$ cat src/rtl/reg_write_arbiter.sv
`default_nettype none
// ============================================================================
// Module   : reg_write_arbiter
// Brief    : Round-robin arbiter that gives four requesters write access to
//            one shared N-bit register. It selects one winner per clock edge
//            and writes the winner's data with a latency of one edge.
//            Optional owner-lock feature: define REG_WRITE_ARBITER_LOCK_EN to
//            add the 'lock' input.
// Revision : 1.0 - initial release
// ============================================================================
module reg_write_arbiter #(
  parameter  int N         = 32,
  localparam int REQ_COUNT = 4
) (
  input  logic                   clk,
  input  logic                   reset,
  input  logic [REQ_COUNT-1:0]   req,
  input  logic [REQ_COUNT*N-1:0] data_i,
`ifdef REG_WRITE_ARBITER_LOCK_EN
  input  logic                   lock,
`endif
  output logic [REQ_COUNT-1:0]   grant,
  output logic [N-1:0]           q,
  output logic                   q_valid,
  output logic [1:0]             owner
);

  logic [1:0]           ptr_q,     ptr_d;
  logic [N-1:0]         q_q,       q_d;
  logic [REQ_COUNT-1:0] grant_q,   grant_d;
  logic                 q_valid_q, q_valid_d;
  logic [1:0]           owner_q,   owner_d;

  logic [1:0]           w_rr_winner;
  logic [1:0]           w_winner;
  logic                 w_locked;

  // Round-robin search: the first requester at or above ptr, modulo 4.
  always_comb begin
    w_rr_winner = ptr_q;
    for (int k = REQ_COUNT - 1; k >= 0; k--) begin
      // Walk the offsets backwards so that the lowest offset is written last and wins.
      if (req[ptr_q + 2'(k)]) begin
        w_rr_winner = ptr_q + 2'(k);
      end
    end
  end

  // The owner lock takes priority over round-robin while the owner keeps requesting.
`ifdef REG_WRITE_ARBITER_LOCK_EN
  assign w_locked = lock & req[owner_q];
`else
  assign w_locked = 1'b0;
`endif

  assign w_winner = w_locked ? owner_q : w_rr_winner;

  // Next-state computation: write the winner's data, or hold and clear the strobes.
  always_comb begin
    ptr_d     = ptr_q;
    q_d       = q_q;
    owner_d   = owner_q;
    grant_d   = '0;
    q_valid_d = 1'b0;
    if (req != '0) begin
      q_d       = data_i[int'(w_winner)*N +: N];
      owner_d   = w_winner;
      q_valid_d = 1'b1;
      grant_d   = REQ_COUNT'(1) << w_winner;
      // A locked write leaves the rotation where it was.
      if (!w_locked) begin
        ptr_d = w_winner + 2'd1;
      end
    end
  end

  // State register with synchronous active-low reset.
  always_ff @(posedge clk) begin
    if (!reset) begin
      ptr_q     <= '0;
      q_q       <= '0;
      grant_q   <= '0;
      q_valid_q <= 1'b0;
      owner_q   <= '0;
    end else begin
      ptr_q     <= ptr_d;
      q_q       <= q_d;
      grant_q   <= grant_d;
      q_valid_q <= q_valid_d;
      owner_q   <= owner_d;
    end
  end

  assign grant   = grant_q;
  assign q       = q_q;
  assign q_valid = q_valid_q;
  assign owner   = owner_q;

endmodule
`default_nettype wire

$ cat config.mk
export PLATFORM = ihp-sg13g2
export DESIGN_NAME = reg_write_arbiter
export DESIGN_NICKNAME = d
export VERILOG_FILES = /design/src/rtl/reg_write_arbiter.sv
export SDC_FILE = /design/constraint.sdc
export NUM_CORES = 1
export LEC_CHECK = 0
export BUFFER_PORTS_ARGS = -buffer_cell sg13g2_buf_2
export CAP_MARGIN = 25
export CORE_MARGIN = 17
export CORE_UTILIZATION = 43
export CTS_BUF_LIST = sg13g2_buf_2 sg13g2_buf_4 sg13g2_buf_8
export DETAILED_ROUTE_END_ITERATION = 16
export PLACE_DENSITY = 0.76
export SLEW_MARGIN = 20
export SYNTH_ARGS = -nofsm -noshare
export SYNTH_HDL_FRONTEND = slang
export SYNTH_SLANG_ARGS = --single-unit
$ cat constraint.sdc
create_clock -name clk -period 1.5 [get_ports clk]
set_input_delay 0.075 -clock clk [delete_from_list [all_inputs] [get_ports clk]]
set_output_delay 0.075 -clock clk [all_outputs]
set_load 0.1 [all_outputs]
==> results of run 1 <==
-- state kept, by name (all words and copies together), names as in the netlist --
name	flops
grant	4
q_valid	1
owner	2
q	32
ptr_q	2
-- metrics by stage --
stage                     setup WS (ns)  cells  total power [uW]  hold slack, ns
after floorplan                   0.420    335              3210           0.210
after global placement            0.185    528              3470           0.273
after detailed placement         0.0735    528              3500           0.278
after CTS                        0.0539    544              4000          0.0657
after global routing             0.0277    544              4160          0.0791
final                             0.131    544              3980          0.0755
-- cells by family (layout without fill, tap and decap cells) --
kind of cell,after synthesis,count (layout),synth area share [%]
AOI/OAI and AO/OA,75,75,14.0
xor gates and xnor gates,1,1,0.293
buffers and inverters,27,236,8.39
DFF,41,41,40.6
muxes,64,64,23.5
other,1,41,0.147
and+or+nand+nor,86,86,13.2
-- cell usage after synthesis (all sizes together) --
| master | n |
|---|---|
| and2 | 2 |
| a21oi | 3 |
| inv | 5 |
| o21ai | 68 |
| xnor2 | 1 |
| or2 | 1 |
| a21o | 2 |
| mux2 | 64 |
| nor2b | 6 |
| dfrbpq | 41 |
| nand2b | 3 |
| nand3b | 1 |
| nand2 | 37 |
| a22oi | 2 |
| buf | 22 |
| nor2 | 36 |
| tiehi | 1 |
-- final timing paths --
kind,cells after the start,slack [ns],endpoint
worst max-delay path,8,0.13,q[21]$_SDFFE_PN0P_
worst min-delay path,3,0.08,owner[0]$_SDFFE_PN0P_
worst max register to register,8,0.13,q[21]$_SDFFE_PN0P_
worst min register to register,2,0.28,q[14]$_SDFFE_PN0P_
-- area by class of cell --
cell class / instances / area [um^2] / area share [%]
clock buffer: 9 / 131 / 1.88
clock inverter: 7 / 38.1 / 0.549
inverter: 5 / 27.2 / 0.392
multi-input combinational: 226 / 2520 / 36.3
sequential: 41 / 2010 / 28.9
tie: 41 / 298 / 4.29
timing repair buffer: 215 / 1920 / 27.7
-- power breakdown --
part,internal (uW),switching (uW),total [uW]
logic,623,1080,1700
clock network,235,262,497
registers,1720,63.2,1780
total,2580,1410,3980
-- routing by layer --
metal	global-route usage (%)	share of wire (%)	up-vias
Metal1	-	-	1498
Metal2	21.4	53	1183
Metal3	14.6	46	27
Metal4	0	0.75	0
Metal5	0	0	-
-- critical path: cells and delay by family (launching register included) --
kind	cells	cell delay, ns
buffers and inverters	2	0.33
flip-flops	1	0.22
AO/OA/AOI/OAI	3	0.31
AND/OR/NAND/NOR	2	0.18
multiplexers	1	0.21
==> summary by stage, run 1 <==
STA
The number of pins with negative max-slew slack in the final report is 0. Across the routed clock network, the largest skew measured is 0.00602 ns. The maximum clock frequency is 0.730 GHz. Measured against its own limit, the worst slew margin works out to 90.9%.

The post-layout minimum cycle time is 1.37 ns. The final setup TNS is 0 ns. Setup repair after global routing left no endpoint under its margin. The number of hold-slack violations in the final timing report is 0.

The max-fanout violation count was 0. The count of final setup violators is 0. For the pin with the worst max-slew slack, the measured transition is 0.229 ns. The final clock period utilization by the worst path is 91.3%.

Synth
By area the synthesized netlist is led by dfrbpq_1 41%, mux2_1 23%, o21ai_1 12%. For this run, the number of Yosys warnings is 1. In this run, distinct cell masters in the synthesized netlist total 20. The average instance in the mapped netlist occupies 16.8 um^2. The post-synthesis instance area is 0.00495 mm^2.

The number of instances in the synthesized netlist is 295. The share of the synthesized area in the top cell type is 40.6%. The post-synthesis register bit count is 41. dfrbpq_1 takes more of the synthesized area than any other cell.

After synthesis, flip-flops and latches occupy 40.6% of the total area.

Floorplan
The floorplan step defined a die boundary enclosing 0.0200 mm^2. The number of well taps is 0. The I/O pin total is 173. The horizontal extent of the die is 141 um.

The floorplan core area is 0.0109 mm^2. The floorplan has 27 rows. The initial utilization of the core area, before any placement, comes to 45.5%. From bottom edge to top edge, the die measures 141 um.

Finish
After filler insertion, the fill cell instance count of the layout stands at 597. Measured on the finished design, the core utilization comes to 63.8%. The most common cell after layout, fill and taps aside is buf_2.

In the layout the commonest cells are 174 x buf_2, 68 x o21ai_1, 64 x mux2_1. 0 antenna diodes ended up in the layout. The area overhead of the layout relative to synthesis is 40.2%. In the final layout, the share of cells above drive strength 1 is 34.6%. The layout net count is 673.

After routing the design area is 0.00694 mm^2.

Place
Routability-driven placement finished with a final weighted congestion of 0.595. The post-placement cell area is 0.00677 mm^2. The wire-length estimate of the detail-placed layout is 11500 um. The number of port buffers is 172.

Run
Max-cap violations in this run came to 0.

Min path
The class of the tightest hold or removal check is in -> reg. The start point of the worst min-delay path is reset.

Clock tree
Clock tree synthesis inserted a total of 9 buffers. The clock net sink count is 41. The H-tree was split into 3 levels. The number of buffers inserted for hold repair after clock tree synthesis is 0.

The buffer cell driving the clock tree root is buf_4. At the later pin of the worst-skew pair, clock insertion delay measures 0.22 ns. The post-CTS repair timing setup buffer count is 0. The clock passes through at most 2 buffers. The post-cts gate resize count is 0. TritonCTS built the clock tree. The post-CTS clock slew at the launch and capture registers of the worst setup and hold paths is 0.05 ns.

GRT
The largest net degree at the start of global routing is 9. The global-route total usage across every layer is 8.81%. The initial antenna violation count is 0.

The total overflow left after global routing is 0. The number of global-route vias before repair is 2990. The wire length of the first global-routing pass is 19600 um.

Critical path
The startpoint identified for the worst register-to-register timing path is ptr_q[0]$_SDFFE_PN0P_. The longest individual stage delay on the worst path is 0.22 ns. The largest fanout of any net on the critical path is 8.

The slowest stage of the critical path belongs to the cell dfrbpq_1. The signal on the critical path passes through nand2b_1 -> a21o_1 -> nand3b_1 -> buf_4 -> buf_1 -> mux2_1 -> o21ai_1 -> o21ai_1. In this run the worst setup path begins at ptr_q[0]$_SDFFE_PN0P_. STA puts the critical path data arrival time at 1.46 ns. By startpoint and endpoint, the worst setup path is classified as reg -> reg. The type of element launching the critical path is a flip-flop. The cell that appears most often on the critical path is o21ai_1. The required time of the worst setup path is 1.60 ns.

The worst setup path is captured at a flip-flop.

Route
After detailed routing, the wire length on Metal2 is 6970 um. In the routed design, unresolved DRC markers number 0. The remaining number of nets flagged by the antenna check after routing is 0. The count of routing violations after the opening detailed-route iteration is 155. The total iterations of the first detailed-routing run is 4.

The final wirelength is 13200 um. Summing over every cut layer, the via total after detailed routing is 2708. Using the TritonRoute via totals, the vias-per-cell ratio works out to 4.98.

The length of routed Metal4 wiring is 99 um. The post-detailed-route wirelength per cell is 24.3 um. The routed wire length on Metal3 is 6130 um.

Pwr
The power per cell area is 574 mW/mm^2. The worst-case IR drop observed on VDD is 0.00446 V. The static leakage is 0.282 uW.

Outcome
The run finished with clean final reports.
Power figures use the tool's default switching activity.
==> run 2: changes to the inputs <==
--- a/config.mk
+++ b/config.mk
@@ -8,10 +8,10 @@
 export BUFFER_PORTS_ARGS = -buffer_cell sg13g2_buf_2
 export CAP_MARGIN = 25
 export CORE_MARGIN = 17
-export CORE_UTILIZATION = 43
+export CORE_UTILIZATION = 40
 export CTS_BUF_LIST = sg13g2_buf_2 sg13g2_buf_4 sg13g2_buf_8
 export DETAILED_ROUTE_END_ITERATION = 16
-export PLACE_DENSITY = 0.76
+export PLACE_DENSITY = 0.72
 export SLEW_MARGIN = 20
 export SYNTH_ARGS = -nofsm -noshare
 export SYNTH_HDL_FRONTEND = slang
==> constraint.sdc (replaced) <==
create_clock -name clk -period 1.7 [get_ports clk]
set_input_delay 0.085 -clock clk [delete_from_list [all_inputs] [get_ports clk]]
set_output_delay 0.085 -clock clk [all_outputs]
set_load 0.1 [all_outputs]
==> run 2 against run 1 <==
Wire length is 0.34% higher. Combinational power is 13% lower. Global-route usage decreased by 0.37 points. Power shrank 13%.
==> summary by stage, run 2 (same netlist as run 1, synthesis figures left out) <==
Outcome
The flow ran to the end, and the final reports show no timing, DRC or antenna violations.

Finish
The layout net count is 665. Compared with the post-synthesis result, the final layout area differs by 38.9%. The finished cells cover 0.00687 mm^2. In the final layout, the share of cells above drive strength 1 is 35.3%. Leaving out fill and tap cells, the most frequent cell in the layout is buf_2. The repair_antennas step left the layout with diodes totalling 0. The register with the most flip-flops in the layout has 32 of them. The filler cells instantiated in the layout total 656. The library cells used most frequently in the layout, excluding fill and tap cells, are 177 x buf_2, 68 x o21ai_1, 64 x mux2_1.

Pwr
Of the total power, combinational logic draws 42.5%. The static leakage is 0.343 uW. The cell-internal power is 2250 uW.

The clock network accounts for 12.3% of the total power. Per report_power, the sequential group accounts for 45.2% of the total. Power spread over the standard cell area amounts to 507 mW/mm^2. The switching power is 1230 uW. Of the total power, the share spent switching nets is 35.3%. The maximum ir drop on the vdd rail is 0.0118 V.

Route
In the routed layout, each cell is associated on average with a via count of 5.03. The post-detailed-route wirelength per cell is 24.7 um. In the routed design, unresolved DRC markers number 0. The remaining number of nets flagged by the antenna check after routing is 0.

The routed design has 13200 um of wire. For this run, the detailed router's first-pass iteration total came to 4. For this block, the initial DRC count from the detailed router was 120. For this block, the via count after detailed routing is 2697.

Place
The number of port buffers is 172. The post-DP HPWL is 11300 um. The weighted congestion at the end of routability-driven global placement is 0.605. After detailed placement, the total cell area comes to 0.00671 mm^2.

Floorplan
The die span in y is 145 um. The starting density of the core is 42.2%. Row generation in the floorplan step produced 28 rows.

The total die area is 0.0211 mm^2. Pin placement for this block handled 173 I/O pins. The region available for standard cell placement spans 0.0117 mm^2.

The horizontal extent of the die is 145 um. The number of well taps is 0.

STA
At the pin with the least slew margin, the transition time is 0.229 ns. For the final database, setup skew stands at 0.00499 ns. The max-fanout violation count is 0. The final setup TNS is 0 ns. The number of pins with negative max-slew slack in the final report was 0. The worst path uses 86.2% of the clock period. The routed design could run at a clock period as short as 1.47 ns. Static timing analysis puts the maximum clock frequency at 0.683 GHz. Setup repair after global routing left no endpoint under its margin.

The count of final setup violators is 0. The worst pin sits at a relative slew slack of 90.9%. The number of hold-slack violations in the final timing report is 0.

GRT
The total congestion overflow is 0. Entering global routing, the biggest net connects 9 pins. The wire length of the first global-routing pass is 20000 um. The initial antenna violation count is 0. Global routing used 8.43% of the available tracks across all layers. The number of global-route vias before repair is 2997.

Clock tree
The post-CTS repair timing setup buffer count is 0. The clock tree from TritonCTS is built. The post-CTS clock slew at the launch and capture registers of the worst setup and hold paths is 0.05 ns. The number of buffers added by the clock tree synthesis step is 9. Counting every sink on the clock net gives 41. The worst-skew pair later-pin latency is 0.23 ns. The post-cts gate resize count is 0. The maximum count of clock buffers along a single path is 2. In this run the number of H-tree levels came out at 3. The tree is rooted in a buf_4.

Hold repair after CTS inserted 0 buffers.

Critical path
On the critical path the largest part of the delay comes from buffers and inverters. The buffering stage count on the worst path with inverters included is 2. The slowest stage of the critical path is the buf_1 cell.

The signal on the critical path passes through nand2b_1 -> a21o_1 -> nand3b_1 -> buf_1 -> buf_1 -> mux2_1 -> o21ai_1 -> o21ai_1. The longest individual stage delay on the worst path is 0.26 ns. Of all nets on the critical path, the largest fanout is 8. The required time of the worst setup path is 1.81 ns. The critical path is of the reg -> reg type. STA classifies the critical path startpoint as a flip-flop.

STA classifies the critical path endpoint as a flip-flop. Data on the critical path arrives at its endpoint at 1.57 ns.

Min path
The class of the tightest hold or removal check is in -> reg.

Run
The number of maximum-capacitance violations is 0.
[run 2: layout make-up]
class                   instances  area (um^2)  area share [%]
clock inverters                 7         38.1           0.554
flip-flops and latches         41         2010            29.2
multi-input cells             226         2520            36.6
clock buffers                   9          131            1.90
inverters                       5         27.2           0.396
tie cells                      41          298            4.33
repair buffers                207         1850            27.0
[run 2: per-stage QoR]
stage               worst slack, ns  total power (uW)  util (%)  hold WS, ns  std cells
floorplan                     0.620              2830         -        0.220        335
global placement              0.342              3040      57.1        0.272        520
detailed placement            0.276              3070      57.1        0.278        520
CTS                           0.237              3500      58.6       0.0661        536
global route                  0.115              3640      58.6       0.0641        536
finish                        0.235              3480      58.6       0.0770        536
[run 2: final timing paths]
| kind | startpoint | cells after the start | slack (ns) | end |
|---|---|---|---|---|
| setup / recovery | ptr_q[0]$_SDFFE_PN0P_ | 8 | 0.23 | q[15]$_SDFFE_PN0P_ |
| hold / removal | reset | 3 | 0.08 | owner[0]$_SDFFE_PN0P_ |
| setup reg to reg | ptr_q[0]$_SDFFE_PN0P_ | 8 | 0.23 | q[15]$_SDFFE_PN0P_ |
| hold reg to reg | q[31]$_SDFFE_PN0P_ | 2 | 0.29 | q[31]$_SDFFE_PN0P_ |
[run 2: worst reg2reg max path: stages, from the launching register on]
cell      delay [ns]
dfrbpq_1        0.21
nand2b_1        0.12
a21o_1          0.12
nand3b_1        0.05
buf_1           0.18
buf_1           0.26
mux2_1          0.21
o21ai_1         0.11
o21ai_1         0.08
[run 2: metal layers]
layer   routed length (um)  part of all wire (%)  GRT usage (%)  vias to the layer above
Metal2                6440                    49           19.1                     1187
Metal1                   -                     -              -                     1480
Metal3                6680                    50           15.0                       30
Metal5                   0                     0              0                        -
Metal4                 115                  0.87              0                        0
[run 2: power groups by stage]
stage | Sequential [uW] | Clock, uW | Combinational (uW)
global placement | 1580 | 0 | 1460
CTS | 1580 | 441 | 1480
global route | 1590 | 484 | 1570
floorplan | 2110 | 0 | 718
finish | 1570 | 428 | 1480
detailed placement | 1590 | 0 | 1480
==> run 3: changes to the inputs <==
--- a/config.mk
+++ b/config.mk
@@ -5,6 +5,7 @@
 export SDC_FILE = /design/constraint.sdc
 export NUM_CORES = 1
 export LEC_CHECK = 0
+export ABC_AREA = 0
 export BUFFER_PORTS_ARGS = -buffer_cell sg13g2_buf_2
 export CAP_MARGIN = 25
 export CORE_MARGIN = 17
==> constraint.sdc (replaced) <==
create_clock -name clk -period 1.7 [get_ports clk]
set_input_delay 0.51 -clock clk [delete_from_list [all_inputs] [get_ports clk]]
set_output_delay 0.51 -clock clk [all_outputs]
set_load 0.1 [all_outputs]
==> run 3 against run 2 <==
Utilization increased by 1.5 points. Largest power group unchanged. Critical path depth increased by 1. Non-clock buffer count increased by 7. Register-to-register slack improved by 0.11 ns. Power increased by 1.7%. Cell count increased by 1.3%. Design area increased by 2.5%. Worst hold slack improved by 0.21 ns. Wire length increased by 1.4%. Clock-buffer cell count unchanged. Fmax decreased by 3.1%.
==> summary by stage, run 3 (same netlist as run 1, synthesis figures left out) <==
STA
The number of pins with negative max-slew slack in the final report is 0. The worst-case setup margin in the final layout is 0.188 ns. The final critical path takes up 89.0% of the cycle. Setup repair after global routing left no endpoint under its margin.

Setup violations remaining at the end of the flow were counted as 0. The worst-margin pin slew is 0.236 ns. The smallest clock period supported by the final layout is computed as 1.51 ns. The number of hold-slack violations in the final timing report is 0.

The maximum clock frequency is 0.661 GHz. The max-fanout violation count came to 0. The final clock skew is 0.00852 ns.

Measured against its own limit, the worst slew margin works out to 90.6%.

GRT
The wire length of the first global-routing pass is 20500 um. The total congestion overflow is 0. The initial antenna violation count is 0. For this run, the total global-route usage over all layers was measured as 8.54%. Entering global routing, the biggest net connects 9 pins.

The number of global-route vias before repair is 3039.

Finish
Cells fill 60.0% of the core in the end. The most common cell after layout, fill and taps aside is buf_2. The fraction of layout cells with a size suffix above 1 is 37.0%.

The layout net count is 672. The number of inserted filler cells in the final layout is 667. The number of flip-flops under the largest register name is 32.

In the layout the commonest cells are 179 x buf_2, 68 x o21ai_1, 64 x mux2_1. The number of antenna diodes is 0. With fillers left out, the area of the finished cells amounts to 0.00705 mm^2. The area overhead of the layout relative to synthesis is 42.4%.

Place
The number of port buffers is 172. The worst slack at placement is -0.0591 ns. After legalization and detailed placement, the total HPWL measured 11600 um. Once placement finished, the instance area stood at 0.00688 mm^2. The weighted congestion at the end of routability-driven global placement is 0.602.

Floorplan
Once the floorplan was initialized, standard cells occupied 42.2% of the core. The horizontal extent of the die is 145 um. The total die area is 0.0211 mm^2. After floorplanning, the core was divided into 28 placement rows. The die span in y is 145 um.

The number of well taps is 0. The floorplan step defined a core boundary enclosing 0.0117 mm^2. Pin placement for this block handled 173 I/O pins.

Outcome
The flow ran to the end, and the final reports show no timing, DRC or antenna violations.

Route
The routed design has 13400 um of wire. Detailed routing inserted a total of 2729 vias. After detailed routing, the number of vias per cell comes to 5.03. The remaining number of nets flagged by the antenna check after routing is 0. The first detailed-routing pass took 4 iterations. The post-detailed-route wirelength per cell is 24.7 um. The detailed-route DRC error count is 0. The detailed router finished its first iteration with 126 violations.

Clock tree
The later pin in the worst-skew pair is clocked with a latency of 0.23 ns. In this run, CTS created clock tree buffers numbering 9. Buffers inserted to repair hold after CTS numbered 0.

The post-cts gate resize count is 0. The number of H-tree branching levels is 3. TritonCTS built the clock tree. The root buffer cell chosen for the clock tree is buf_4. No sink is reached through more buffers than the 2 on the longest clock path.

The clock drives 41 sinks. The post-CTS clock slew at the launch and capture registers of the worst setup and hold paths is 0.04 ns. In this run the post-CTS setup repair buffer count came out at 0.

Pwr
VDD sags by at most 0.00395 V. For this design the ratio of total power to cell area is 503 mW/mm^2. The static leakage is 0.335 uW.

Critical path
STA classifies the critical path endpoint as a flip-flop. Of all nets on the critical path, the largest fanout is 8. The worst setup path is launched from an input port.

Data on the critical path is required at its endpoint by 1.81 ns. The critical path class is in -> reg. The worst path arrival time is 1.62 ns.

Run
Max-cap violations in this run came to 0.

Min path
The path class of the tightest hold or removal check is reg -> reg.
==> run 3: area by class of cell <==
class                      count  area (um^2)  share of cell area, %
clock inverter                 7         38.1                  0.541
sequential                    41         2010                   28.5
multi-input combinational    226         2520                   35.7
clock buffer                   9          131                   1.85
timing repair buffer         214         2030                   28.8
inverter                       5         27.2                  0.386
tie                           41          298                   4.22
==> run 3: report_power, final <==
part	internal (uW)	switching [uW]
Sequential	1520	56.3
Clock	207	229
Combinational	574	959
==> run 3: path summary, 6_finish.rpt <==
kind | cells after the start | startpoint | slack [ns] | end
max | 9 | req[1] | 0.19 | q[24]$_SDFFE_PN0P_
max reg2reg | 8 | ptr_q[0]$_SDFFE_PN0P_ | 0.34 | q[24]$_SDFFE_PN0P_
min reg2reg | 2 | q[4]$_SDFFE_PN0P_ | 0.28 | q[4]$_SDFFE_PN0P_
min | 2 | q[4]$_SDFFE_PN0P_ | 0.28 | q[4]$_SDFFE_PN0P_
==> run 3: per-stage QoR <==
stage	hold WS, ns	power [uW]	instances	setup TNS (ns)
6_report	0.283	3540	543	0
5_1_grt	0.299	3700	543	0
4_1_cts	0.288	3560	543	0
3_5_place_dp	0.275	3120	527	-0.235
3_3_place_gp	0.272	3090	527	0
2_1_floorplan	0.302	2830	335	0
==> run 3: layer usage <==
metal   wire length (um)  GRT usage, %  vias to the layer above
Metal5                 0             0                        -
Metal1                 -             -                     1498
Metal4               161         0.109                        0
Metal2              6580          19.8                     1200
Metal3              6690          14.9                       31
==> run 3: worst max-delay path, cell delays in order <==
cell and delay (ns):
buf_2 0.08, or2_1 0.12, a21oi_1 0.08, nand3b_1 0.11
buf_1 0.14, buf_2 0.17, mux2_1 0.19, o21ai_1 0.14
o21ai_1 0.08
